## src/rtl/vec_serializer.sv

```systemverilog
// Spreads one packed signed vector over Elements output beats, narrowing each element.
// Define VEC_SERIALIZER_SAT_EN for saturating narrowing; otherwise elements wrap (truncate).
module vec_serializer #(
  parameter  int Elements = 4,
  parameter  int NBitsIn  = 16,
  parameter  int NBitsOut = 8,
  localparam int IdxBits  = (Elements > 1) ? $clog2(Elements) : 1
) (
  input  logic                              clk_in,
  input  logic                              rst_in,
  input  logic [Elements-1:0][NBitsIn-1:0]  in_data,
  input  logic                              in_valid,
  output logic                              in_ready,
  output logic signed [NBitsOut-1:0]        out_data,
  output logic                              out_valid,
  input  logic                              out_ready,
  output logic [IdxBits-1:0]                out_idx,
  output logic                              out_last
);

  typedef enum logic {IDLE = 1'b0, SEND = 1'b1} state_t;

  localparam logic [IdxBits-1:0] LAST_IDX = IdxBits'(Elements - 1);

`ifdef VEC_SERIALIZER_SAT_EN
  localparam logic signed [NBitsIn-1:0] SAT_MAX =
    {{(NBitsIn - NBitsOut + 1){1'b0}}, {(NBitsOut - 1){1'b1}}};
  localparam logic signed [NBitsIn-1:0] SAT_MIN = ~SAT_MAX;

  function automatic logic signed [NBitsOut-1:0] narrow(input logic signed [NBitsIn-1:0] v);
    logic signed [NBitsIn-1:0] c;
    if (v > SAT_MAX)      c = SAT_MAX;
    else if (v < SAT_MIN) c = SAT_MIN;
    else                  c = v;
    return NBitsOut'(c);
  endfunction
`else
  function automatic logic signed [NBitsOut-1:0] narrow(input logic signed [NBitsIn-1:0] v);
    return NBitsOut'(v);
  endfunction
`endif

  state_t                           r_state, w_state_nxt;
  logic [IdxBits-1:0]               r_idx, w_idx_nxt;
  logic [Elements-1:0][NBitsIn-1:0] r_buf;
  logic signed [NBitsIn-1:0]        w_elem;
  logic                             w_out_valid, w_last, w_beat, w_in_ready, w_capture;

  assign w_out_valid = (r_state == SEND);
  assign w_last      = w_out_valid && (r_idx == LAST_IDX);
  assign w_beat      = w_out_valid && out_ready;
  // A vector can be taken while the final beat of the previous one drains.
  assign w_in_ready  = (r_state == IDLE) || (w_beat && w_last);
  assign w_capture   = in_valid && w_in_ready;

  generate
    if (Elements > 1) begin : g_sel
      assign w_elem = r_buf[r_idx];
    end else begin : g_single
      assign w_elem = r_buf[0];
    end
  endgenerate

  assign in_ready  = w_in_ready;
  assign out_valid = w_out_valid;
  assign out_idx   = r_idx;
  assign out_last  = w_last;
  assign out_data  = narrow(w_elem);

  always_comb begin
    w_state_nxt = r_state;
    w_idx_nxt   = r_idx;
    if (w_capture) begin
      w_state_nxt = SEND;
      w_idx_nxt   = '0;
    end else if (w_beat) begin
      if (w_last) begin
        w_state_nxt = IDLE;
        w_idx_nxt   = '0;
      end else begin
        w_idx_nxt   = r_idx + IdxBits'(1);
      end
    end
  end

  always_ff @(posedge clk_in) begin
    if (rst_in) begin
      r_state <= IDLE;
      r_idx   <= '0;
    end else begin
      r_state <= w_state_nxt;
      r_idx   <= w_idx_nxt;
    end
  end

  always_ff @(posedge clk_in) begin
    if (rst_in) begin
      r_buf <= '0;
    end else if (w_capture) begin
      r_buf <= in_data;
    end
  end

endmodule

```

## config.mk

```make
export PLATFORM = asap7
export DESIGN_NAME = vec_serializer
export DESIGN_NICKNAME = d
export VERILOG_FILES = /design/src/rtl/vec_serializer.sv
export SDC_FILE = /design/constraint.sdc
export NUM_CORES = 1
export LEC_CHECK = 0
export BUFFER_PORTS_ARGS = -buffer_cell BUFx2_ASAP7_75t_R
export CAP_MARGIN = 5
export CORE_MARGIN = 3
export CORE_UTILIZATION = 30
export CORNER = TC
export DETAILED_ROUTE_END_ITERATION = 12
export GPL_TIMING_DRIVEN = 0
export PLACE_DENSITY = 0.59
export SLEW_MARGIN = 0
export SYNTH_ARGS = -nofsm -noshare
export SYNTH_HDL_FRONTEND = slang
export SYNTH_SLANG_ARGS = --single-unit
```

## constraint.sdc

```tcl
# times in ps, capacitances in fF
create_clock -name clk_in -period 660 [get_ports clk_in]
set_input_delay 66 -clock clk_in [delete_from_list [all_inputs] [get_ports clk_in]]
set_output_delay 66 -clock clk_in [all_outputs]
set_load 1 [all_outputs]
```

# After elaboration in Yosys (flattened, before gate mapping)
# Index checks and enable logic that the tools add are counted.
[totals]
regBits = 67
input_bits = 68
word_cells = 25
[classes]
addsub = 1
n_lt_le_gt_ge = 1
n_eq_ne = 1
n_mux = 6
bitwise = 1
n_reduce_logical = 9
[ops]
columns = ["cell", "n"]
rows = [
  ["binary-select mux 16 bit (select 2 bit)", 1],
  ["2-to-1 mux 8 bit", 1],
  ["logical AND 1 bit", 4],
  ["nonzero test 2 bit", 2],
  ["< comparator 2 x 3 -> 1 bit, second input constant", 1],
  ["2-to-1 mux 1 bit", 3],
  ["adder 2 x 1 -> 2 bit, second input constant", 1],
  ["equality test 2 bit, second input constant", 1],
  ["2-to-1 mux 2 bit", 1],
  ["AND reduction 2 bit", 1],
  ["OR reduction 2 bit", 1],
  ["logical OR 1 bit", 1],
  ["NOT 1 bit", 1],
]

# Logic depth before layout (Yosys ltp)
# Gate-level depths: netlist (run 1).
[logic_depth]
word_depth = 7
ltp_mapped = 6
ltp_nobuf = 4

# Worst setup path after synthesis (run 1)
# Ideal clock, no wire load.
[synth_timing]
path_kind = "register -> output"
from = "register r_idx[1] (netlist: out_idx[1])"
to = "output out_data[5]"
t_arrival_ps = 180.8
setup_slack_ps = 413.2
path_stages_with_launch = 6
path_buffers = 2
cell_sequence = "DFFHQNx1 > BUFx6f > BUFx2 > NAND2x1 > OA211x2 > AO21x1"
[synth_between]
elab_chain_len = 2
[synth_rtl]
columns = ["element", "line_no", "rtl"]
rows = [
  ["start, declared", "44", "logic [IdxBits-1:0] r_idx, w_idx_nxt;"],
  ["start signal, assigned", "92", "r_idx <= w_idx_nxt;"],
  ["binary-select mux 16 bit (select 2 bit)", "58", "assign w_elem = r_buf[r_idx];"],
  ["2-to-1 mux 8 bit (implied by the code)", "58", ""],
  ["end, declared", "14", "output logic signed [NBitsOut-1:0] out_data,"],
]
# No other way between the ends. The select of a mux whose other input is x is not followed.

# Worst setup path after layout (run 1)
[layout_timing]
from = "register r_idx[1] (netlist: out_idx[1])"
to = "output out_data[0]"
# Same word-level chain as after synthesis.

==> results of run 1 <==
[registers in the layout (all words and copies together) (netlist names)]
| register | flops |
|---|---|
| out_idx | 2 |
| r_buf | 32 |
| out_valid | 1 |
[cell usage after synthesis]
master	instances
AND4x2_ASAP7_75t_R	1
AO21x1_ASAP7_75t_R	49
AO31x2_ASAP7_75t_R	1
AOI21x1_ASAP7_75t_R	1
BUFx2_ASAP7_75t_R	11
BUFx3_ASAP7_75t_R	3
BUFx4f_ASAP7_75t_R	2
BUFx6f_ASAP7_75t_R	2
DFFHQNx1_ASAP7_75t_R	35
INVx1_ASAP7_75t_R	38
INVx4_ASAP7_75t_R	1
NAND2x1_ASAP7_75t_R	8
NAND2x2_ASAP7_75t_R	1
NOR2x1_ASAP7_75t_R	9
OA211x2_ASAP7_75t_R	41
OA21x2_ASAP7_75t_R	1
OR3x1_ASAP7_75t_R	2
[per-stage QoR]
stage	area [um^2]	util, %	cells	hold WS (ps)
2_1_floorplan	25.0	-	206	60.7
3_3_place_gp	30.4	38.7	318	80.9
3_5_place_dp	30.4	38.7	318	81.2
4_1_cts	31.0	39.6	326	18.6
5_1_grt	31.0	39.6	326	14.9
6_report	31.0	39.6	326	19.7
[power by group]
group	switching, mW	internal (mW)	leakage [nW]
Sequential	0.00249	0.0680	7.91
Combinational	0.0129	0.0171	18.0
Clock	0.0208	0.0147	0.682
Total	0.0362	0.0997	26.6
[logic make-up (layout without fill, tap and decap cells)]
| group | Yosys count | count (layout) |
|---|---|---|
| AOI/OAI and AO/OA | 93 | 93 |
| buffers and inverters | 57 | 113 |
| DFF | 35 | 35 |
| and+or+nand+nor | 21 | 21 |
[worst max path at each step]
stage                        endpoint       start  depth (start not counted)  slack (ps)
final                     out_data[0]  out_idx[1]                          6         321
after global routing      out_data[5]  out_idx[1]                          6         307
after CTS                 out_data[5]  out_idx[1]                          6         319
after detailed placement  out_data[5]  out_idx[1]                          6         384
after global placement    out_data[0]  out_idx[1]                          6         385
after floorplan           out_data[5]  out_idx[1]                          5         413
[layer usage]
layer	vias to the layer above	wire length, um
M6	0	0
M1	809	-
M4	37	78
M2	999	264
M5	0	47
M3	89	273
M7	-	0
[critical path, stage by stage (launching register included)]
cell and delay, ps:
DFFHQNx1_ASAP7_75t_R 59, BUFx6f_ASAP7_75t_R 24, BUFx2_ASAP7_75t_R 41, NAND2x1_ASAP7_75t_R 14, OA211x2_ASAP7_75t_R 36, AO21x1_ASAP7_75t_R 23
BUFx2_ASAP7_75t_R 20
[layout make-up]
type | instances | area share [%]
buffer | 18 | 5.12
clock buffer | 8 | 2.16
inverter | 39 | 5.64
multi-input combinational | 114 | 36.9
sequential | 35 | 32.9
tap | 64 | 6.02
timing repair buffer | 48 | 11.3
==> flow_metrics.py, run 1 <==
metrics = {
    "clock_network": {
        "cts_hold_buf": 0,
        "cts-buffers-inserted": 5,
        "cts-resized-gates": 0,
        "cts-htree-levels": 2,
        "clkTransAtPathRegs_ps": 34,
        "clk_latency_ps": 52,
        "cts_tree": "done",
        "clockRootBuffer": "BUFx2_ASAP7_75t_R",
        "cts_post_setup_buffers_inserted": 0,
        "max-clock-path-buffers": 2,
        "clock_sink_count": 35,
    },
    "timing": {
        "setup_ws_ps": 321,
        "post-route-period-util_pct": 51.4,
        "hold_viol_final": 0,
        "max_slew.worst_pin.slew_ps": 56.9,
        "fmax_mhz": 2950,
        "final_period_minus_worst_setup_slack_ps": 339,
        "timing.final.setup_violations": 0,
        "tns_ps": 0,
        "max-slew-margin-rel_pct": 82.2,
        "fin_skew_ps": 5.15,
        "timing_max_transition_violations_final": 0,
        "rsz0062_at_grt": "no",
    },
    "place": {
        "dpl_worst_slack_ps": 384,
        "gpl.final_weighted_congestion": 0.534,
        "dp_hpwl_um": 529,
        "port_buffers": 48,
    },
    "setup_path": {
        "r2r-end": "out_idx[0]",
        "cp-start-kind": "flip-flop",
        "setup.worst_path.class": "flip-flop to primary output",
        "worstPathArrival_ps": 273,
        "timing.reg2reg.setup_slack_ps": 425,
        "crit_path_end_kind": "primary output",
        "critical_path_peak_fanout": 10,
        "cp_data_required_time_ps": 594,
        "reg2regPathDepth": 6,
        "worstReg2RegStart": "out_idx[1]",
    },
    "yosys": {
        "synth_compound_gate_area_share_pct": 38.1,
        "synth_seq_cells": 35,
        "synth.yosys.seq_area_share_pct": 40.8,
        "post-synth-top-area-fraction_pct": 40.8,
        "synthesis.area_um2": 25.0,
        "yosys-top-cells-area": "DFFHQNx1_ASAP7_75t_R (41%), OA211x2_ASAP7_75t_R (19%), AO21x1_ASAP7_75t_R (17%)",
        "synth_comb_area_leader": "compound AO/OA/AOI/OAI gates",
        "yosys.area.top_type": "DFFHQNx1_ASAP7_75t_R",
        "synthSimpleGateAreaFrac_pct": 7.70,
        "post_syn_nets": 274,
        "yosysWarningCount": 1,
        "synthXorXnorAreaFrac_pct": 0,
        "synthAdderAreaFrac_pct": 0,
        "synthDistinctLibCells": 17,
        "syn-mean-instance-area_um2": 0.121,
        "synthCells": 206,
    },
    "grt": {
        "m4_usage_pct": 2.56,
        "gr-total-overflow": 0,
        "gr-usage-m2_pct": 7.11,
        "grt-busiest-layer": "M2",
        "grt.m3_usage_pct": 6.00,
        "grt.total_usage_pct": 3.49,
        "first_global_vias": 1841,
        "maximum_number_of_pins_on_one_net_before_global_route_repair": 11,
        "grt_pass1_wl_um": 988,
    },
    "job": {
        "max_cap_violations": 0,
    },
    "pwr": {
        "power.density_cell_area_nw_per_um2": 4380,
        "vdd_ir_drop_max_v": 0.000884,
        "total_leakage_power_nw": 26.6,
        "power.total_mw": 0.136,
    },
    "finish": {
        "nNetsFinal": 329,
        "final_cell_mix": "BUFx2_ASAP7_75t_R (65), AO21x1_ASAP7_75t_R (49), OA211x2_ASAP7_75t_R (41), INVx1_ASAP7_75t_R (38), DFFHQNx1_ASAP7_75t_R (35)",
        "sequential_cell_area_um2": 10.2,
        "diodes": 0,
        "multi_input_gate_area_in_the_final_layout_um2": 11.4,
        "layout-drive-gt1-share_pct": 45.8,
        "syn_to_final_growth_pct": 24.2,
        "mostFrequentLayoutCell": "BUFx2_ASAP7_75t_R",
        "fill_cells": 441,
    },
    "floorplan": {
        "die_h_um": 15.1,
        "coreArea_um2": 78.4,
        "die_area_um2": 229,
        "ioPinCount": 81,
        "die_w_um": 15.1,
        "initial_core_utilization_pct": 31.9,
        "fp-row-count": 32,
    },
    "worst_hold_path": {
        "hold_path_startpoint": "rst_in",
        "hold_depth": 2,
        "hold-path-endpoint": "out_valid",
        "hold_class": "input port to flip-flop",
    },
    "detailed_routing": {
        "drc": 0,
        "wl_um": 663,
        "drt.antenna.violating_nets": 0,
        "drt-pass1-iter-count": 4,
        "drt_iter0_drc": 75,
        "via_count": 1934,
        "detail_route.vias_per_cell": 5.93,
        "wl_per_cell_um": 2.03,
    },
    "outcome": {
        "status": "finished clean",
    },
}
Note: power is estimated with default switching activity, not from simulation.
==> inputs of run 2 (changes only) <==
- PLACE_DENSITY: 0.59 -> 0.61
- clock period: 660 -> 300 ps (I/O delays scaled with it)
==> run 2 against run 1 <==
Net effect: power up 120%; cell area up 0.28%; sequential share of layout area down 0.093 points; global-route usage about the same; setup slack worse by 310 ps; register-to-register slack worse by 370 ps; clock skew up 0.12 ps; non-clock buffer count up 1; sequential power up 120%; routed wire length down 0.30%; largest power group unchanged.
==> flow_metrics.py, run 2 (synthesis gave the netlist of run 1 again) <==
metrics = {
    "outcome": {
        "status": "finished clean",
    },
    "finish": {
        "diodes": 0,
        "final_cell_mix": "BUFx2_ASAP7_75t_R (65), AO21x1_ASAP7_75t_R (49), OA211x2_ASAP7_75t_R (41), INVx1_ASAP7_75t_R (38), DFFHQNx1_ASAP7_75t_R (35)",
        "nNetsFinal": 330,
        "fin_cells": 327,
        "registers.top_by_ff_count": "r_buf",
        "mostFrequentLayoutCell": "BUFx2_ASAP7_75t_R",
        "largest_register_ffs": 32,
        "syn_to_final_growth_pct": 24.5,
        "layout-drive-gt1-share_pct": 46.0,
    },
    "setup_path": {
        "cp_data_required_time_ps": 270,
        "worstReg2RegStart": "out_idx[1]",
        "path_cells": "BUFx6f, BUFx2, OA211x2, AO21x1, BUFx2",
        "cpLargestDelayFamily": "buffers and inverters",
        "most_used_cell_along_the_critical_path": "BUFx2_ASAP7_75t_R",
        "cp-start-kind": "flip-flop",
        "critical_path.endpoint": "out_data[2]",
        "timing.critical_path.depth": 5,
        "setup.worst_path.class": "flip-flop to primary output",
        "timing.reg2reg.setup_slack_ps": 54,
        "reg2regPathDepth": 6,
        "critical_path.n_buffers_inverters": 3,
        "critical_path_peak_fanout": 16,
        "worstPathArrival_ps": 261,
        "crit_path_max_incr_delay_ps": 58,
        "start_point_of_the_critical_path": "out_idx[1]",
        "r2r-end": "out_idx[0]",
        "crit_slowest_cell": "DFFHQNx1_ASAP7_75t_R",
        "crit_path_end_kind": "primary output",
    },
    "clock_network": {
        "clock_sink_count": 35,
        "max-clock-path-buffers": 2,
        "cts-htree-levels": 2,
        "clk_latency_ps": 53,
        "clkTransAtPathRegs_ps": 35,
        "cts_tree": "done",
        "cts-buffers-inserted": 5,
        "clockRootBuffer": "BUFx2_ASAP7_75t_R",
    },
    "worst_hold_path": {
        "hold_class": "input port to flip-flop",
    },
    "detailed_routing": {
        "detail_route.vias_per_cell": 6.07,
        "wl_um": 661,
        "via_count": 1984,
        "wl_per_cell_um": 2.02,
        "drt.antenna.violating_nets": 0,
        "drt_iter0_drc": 31,
        "drt-pass1-iter-count": 2,
        "drc": 0,
    },
    "grt": {
        "first_global_vias": 1900,
        "grt.total_usage_pct": 3.45,
        "grt_pass1_wl_um": 982,
        "maximum_number_of_pins_on_one_net_before_global_route_repair": 17,
        "gr-total-overflow": 0,
    },
    "timing": {
        "max_slew.worst_pin.slew_ps": 47.3,
        "timing_max_transition_violations_final": 0,
        "max-slew-margin-rel_pct": 85.2,
        "rsz0062_at_grt": "no",
        "post-route-period-util_pct": 97.1,
        "final_period_minus_worst_setup_slack_ps": 291,
        "tns_ps": 0,
        "timing.final.setup_violations": 0,
        "hold_viol_final": 0,
        "fin_skew_ps": 5.27,
        "fmax_mhz": 3430,
    },
    "place": {
        "numPlacedInstances": 318,
        "dp_hpwl_um": 528,
        "port_buffers": 48,
        "gpl.final_weighted_congestion": 0.523,
    },
    "floorplan": {
        "die_h_um": 15.1,
        "fp-row-count": 32,
        "ioPinCount": 81,
        "coreArea_um2": 78.4,
        "die_area_um2": 229,
        "die_w_um": 15.1,
        "initial_core_utilization_pct": 31.9,
    },
    "pwr": {
        "vdd_ir_drop_max_v": 0.00180,
        "power.density_cell_area_nw_per_um2": 9650,
        "total_leakage_power_nw": 26.6,
    },
    "job": {
        "max_cap_violations": 0,
    },
}
## run 2: power by group
| part | internal (mW) | total (mW) | switching, mW | leakage (nW) |
|---|---|---|---|---|
| Combinational | 0.0379 | 0.0664 | 0.0284 | 18.0 |
| Sequential | 0.150 | 0.155 | 0.00551 | 7.91 |
| Clock | 0.0323 | 0.0790 | 0.0467 | 0.682 |
| Total | 0.220 | 0.300 | 0.0806 | 26.6 |
## run 2: timing repair
item,CTS,global route
endpoints found under the setup margin,5,7
setup buffers,0,0
hold buffers,2,0
hold endpoints to repair,1,0
resized for setup,0,1
## run 2: worst min-delay path by stage
stage	start	slack (ps)	cells after the start	to
after global routing	in_data[19]	0.4	2	r_buf[19]
after CTS	in_data[4]	3	2	r_buf[4]
after detailed placement	rst_in	44	2	out_valid
after floorplan	rst_in	25	1	out_valid
after global placement	rst_in	44	2	out_valid
final	in_data[20]	3	2	r_buf[20]
## run 2: per-stage QoR
step / hold slack, ps / util, % / total power, mW / setup slack (ps) / instance area, um^2
after CTS: 3.47 / 39.7 / 0.302 / 4.94 / 31.1
after floorplan: 24.7 / - / 0.208 / 84.2 / 25.0
after global placement: 44.2 / 38.7 / 0.227 / 60.5 / 30.4
after detailed placement: 43.9 / 38.7 / 0.227 / 58.5 / 30.4
after global routing: 0.402 / 39.7 / 0.310 / 1.09 / 31.1
final: 3.48 / 39.7 / 0.300 / 8.80 / 31.1
## run 2: metal layers
metal  part of all wire (%)  routed length (um)  vias up  track usage [%]
M7                        0                   0        -                0
M6                        0                   0        0                0
M5                      5.9                  39        0             1.45
M4                       12                  77       31             2.35
M3                       43                 282       97             5.97
M2                       39                 261     1045             7.24
M1                        -                   -      811                -
## run 2: worst reg2reg max path, stage by stage, from the launching register on
cell	delay (ps)
DFFHQNx1_ASAP7_75t_R	59
BUFx6f_ASAP7_75t_R	30
INVx4_ASAP7_75t_R	13
AO31x2_ASAP7_75t_R	34
NAND2x2_ASAP7_75t_R	26
BUFx3_ASAP7_75t_R	30
AND4x2_ASAP7_75t_R	39
## run 2: layout make-up
cell class              count  area (um^2)
clock buffers               8        0.671
repair buffers             50         3.65
plain buffers              17         1.53
well taps                  64         1.87
fillers                   417         47.3
flip-flops and latches     35         10.2
inverters                  39         1.75
multi-input cells         114         11.4
==> inputs of run 3 (changes only) <==
- SETUP_SLACK_MARGIN: not set -> 20.0
==> run 3 against run 2 <==
Net effect: core utilization rose by 0.87 points; flip-flop and latch count did not move; critical endpoint is now out_data[0]; combinational power rose by 3%; clock skew barely moved; count of clock-buffer cells in the layout did not move; power rose by 0.69%; register-to-register slack improved by 7 ps; die area did not move.
==> flow_metrics.py, run 3 (synthesis gave the netlist of run 1 again) <==
metrics = {
    "setup_path": {
        "cp_data_required_time_ps": 270,
        "reg2regPathDepth": 6,
        "worstPathArrival_ps": 247,
        "cp-start-kind": "flip-flop",
        "timing.reg2reg.setup_slack_ps": 62,
        "setup.worst_path.class": "flip-flop to primary output",
        "worstReg2RegStart": "out_idx[1]",
        "critical_path_peak_fanout": 7,
        "r2r-end": "out_idx[0]",
        "crit_path_end_kind": "primary output",
    },
    "finish": {
        "final_cell_mix": "BUFx2_ASAP7_75t_R (56), AO21x1_ASAP7_75t_R (49), OA211x2_ASAP7_75t_R (41), INVx1_ASAP7_75t_R (38), DFFHQNx1_ASAP7_75t_R (35)",
        "syn_to_final_growth_pct": 27.2,
        "registers.top_by_ff_count": "r_buf",
        "layout-drive-gt1-share_pct": 46.6,
        "sequential_cell_area_um2": 10.2,
        "fin_cells": 330,
        "design_area_um2": 31.8,
        "diodes": 0,
        "nNetsFinal": 333,
        "fill_cells": 414,
        "multi_input_gate_area_in_the_final_layout_um2": 11.4,
        "mostFrequentLayoutCell": "BUFx2_ASAP7_75t_R",
        "largest_register_ffs": 32,
        "final_core_utilization_pct": 40.6,
    },
    "place": {
        "detailed_place.area_um2": 30.4,
        "numPlacedInstances": 318,
        "dp_hpwl_um": 528,
        "port_buffers": 48,
        "gpl.final_weighted_congestion": 0.523,
    },
    "timing": {
        "max-slew-margin-rel_pct": 85.4,
        "timing.final.setup_violations": 0,
        "hold_viol_final": 0,
        "fmax_mhz": 3610,
        "tns_ps": 0,
        "timing_max_transition_violations_final": 0,
        "post-route-period-util_pct": 92.3,
        "fin_skew_ps": 5.26,
        "max_slew.worst_pin.slew_ps": 46.8,
        "rsz0062_at_grt": "yes",
        "final_period_minus_worst_setup_slack_ps": 277,
    },
    "floorplan": {
        "die_h_um": 15.1,
        "fp-row-count": 32,
        "die_w_um": 15.1,
        "initial_core_utilization_pct": 31.9,
        "coreArea_um2": 78.4,
        "ioPinCount": 81,
        "die_area_um2": 229,
    },
    "worst_hold_path": {
        "hold_depth": 2,
        "hold_path_startpoint": "in_data[20]",
        "hold_class": "input port to flip-flop",
        "hold-path-endpoint": "r_buf[20]",
    },
    "clock_network": {
        "cts_tree": "done",
        "cts-buffers-inserted": 5,
        "clock_sink_count": 35,
        "clockRootBuffer": "BUFx2_ASAP7_75t_R",
        "cts-htree-levels": 2,
        "clk_latency_ps": 53,
        "max-clock-path-buffers": 2,
        "clkTransAtPathRegs_ps": 34,
    },
    "grt": {
        "gr-total-overflow": 0,
        "grt_pass1_wl_um": 988,
        "maximum_number_of_pins_on_one_net_before_global_route_repair": 11,
        "first_global_vias": 1912,
        "grt.total_usage_pct": 3.48,
    },
    "detailed_routing": {
        "detail_route.vias_per_cell": 6.08,
        "drt_iter0_drc": 31,
        "drc": 0,
        "drt.antenna.violating_nets": 0,
        "wl_per_cell_um": 2.02,
        "wl_um": 665,
        "via_count": 2006,
        "drt-pass1-iter-count": 4,
    },
    "job": {
        "max_cap_violations": 0,
    },
    "outcome": {
        "status": "finished clean",
    },
    "pwr": {
        "vdd_ir_drop_max_v": 0.00180,
        "power.density_cell_area_nw_per_um2": 9510,
        "total_leakage_power_nw": 28.7,
        "power.total_mw": 0.302,
    },
}
run 3: per-stage QoR:
step,worst slack (ps),hold slack [ps]
after global placement,60.5,44.2
after floorplan,84.2,24.7
after global routing,15.6,0.402
final,23.0,3.48
after detailed placement,58.5,43.9
after CTS,21.3,3.47
run 3: worst max path at each step:
stage / from / slack (ps) / to
floorplan: out_idx[1] / 84 / out_idx[0]
global placement: out_idx[1] / 60 / out_data[7]
detailed placement: out_idx[1] / 58 / out_data[5]
CTS: out_idx[1] / 21 / out_data[1]
global route: out_idx[1] / 16 / out_data[1]
finish: out_idx[1] / 23 / out_data[0]
run 3: per-layer routing:
layer | wire length [um] | track usage [%]
M2 | 257 | 7.25
M5 | 41 | 1.46
M6 | 0 | 0
M7 | 0 | 0
M3 | 285 | 6.03
M4 | 80 | 2.35
run 3: worst max-delay path, cell delays in order, from the launching register on:
cell and delay (ps):
DFFHQNx1_ASAP7_75t_R 59, BUFx6f_ASAP7_75t_R 26, BUFx12f_ASAP7_75t_R 20, NAND2x1_ASAP7_75t_R 8, OA211x2_ASAP7_75t_R 36, AO21x1_ASAP7_75t_R 23
BUFx3_ASAP7_75t_R 19
run 3: where the power goes:
part | total (mW) | internal [mW] | switching, mW | leakage, nW
Clock | 0.0794 | 0.0323 | 0.0471 | 0.682
Combinational | 0.0681 | 0.0393 | 0.0287 | 20.1
Sequential | 0.155 | 0.150 | 0.00550 | 7.91
run 3: what timing repair did:
item | in CTS | in global routing
setup buffers | 1 | 0
hold buffers | 2 | 0
resized for setup | 6 | 12
pin swaps | 0 | 1
cloned | 0 | 1
hold endpoints to repair | 1 | 0
setup endpoints to repair | 8 | 8
run 3: cell type report:
| type | instances | area share, % |
|---|---|---|
| plain buffers | 18 | 5.82 |
| clock buffers | 8 | 2.11 |
| inverters | 39 | 5.50 |
| multi-input cells | 114 | 36.0 |
| flip-flops and latches | 35 | 32.1 |
| well taps | 64 | 5.87 |
| repair buffers | 52 | 12.6 |
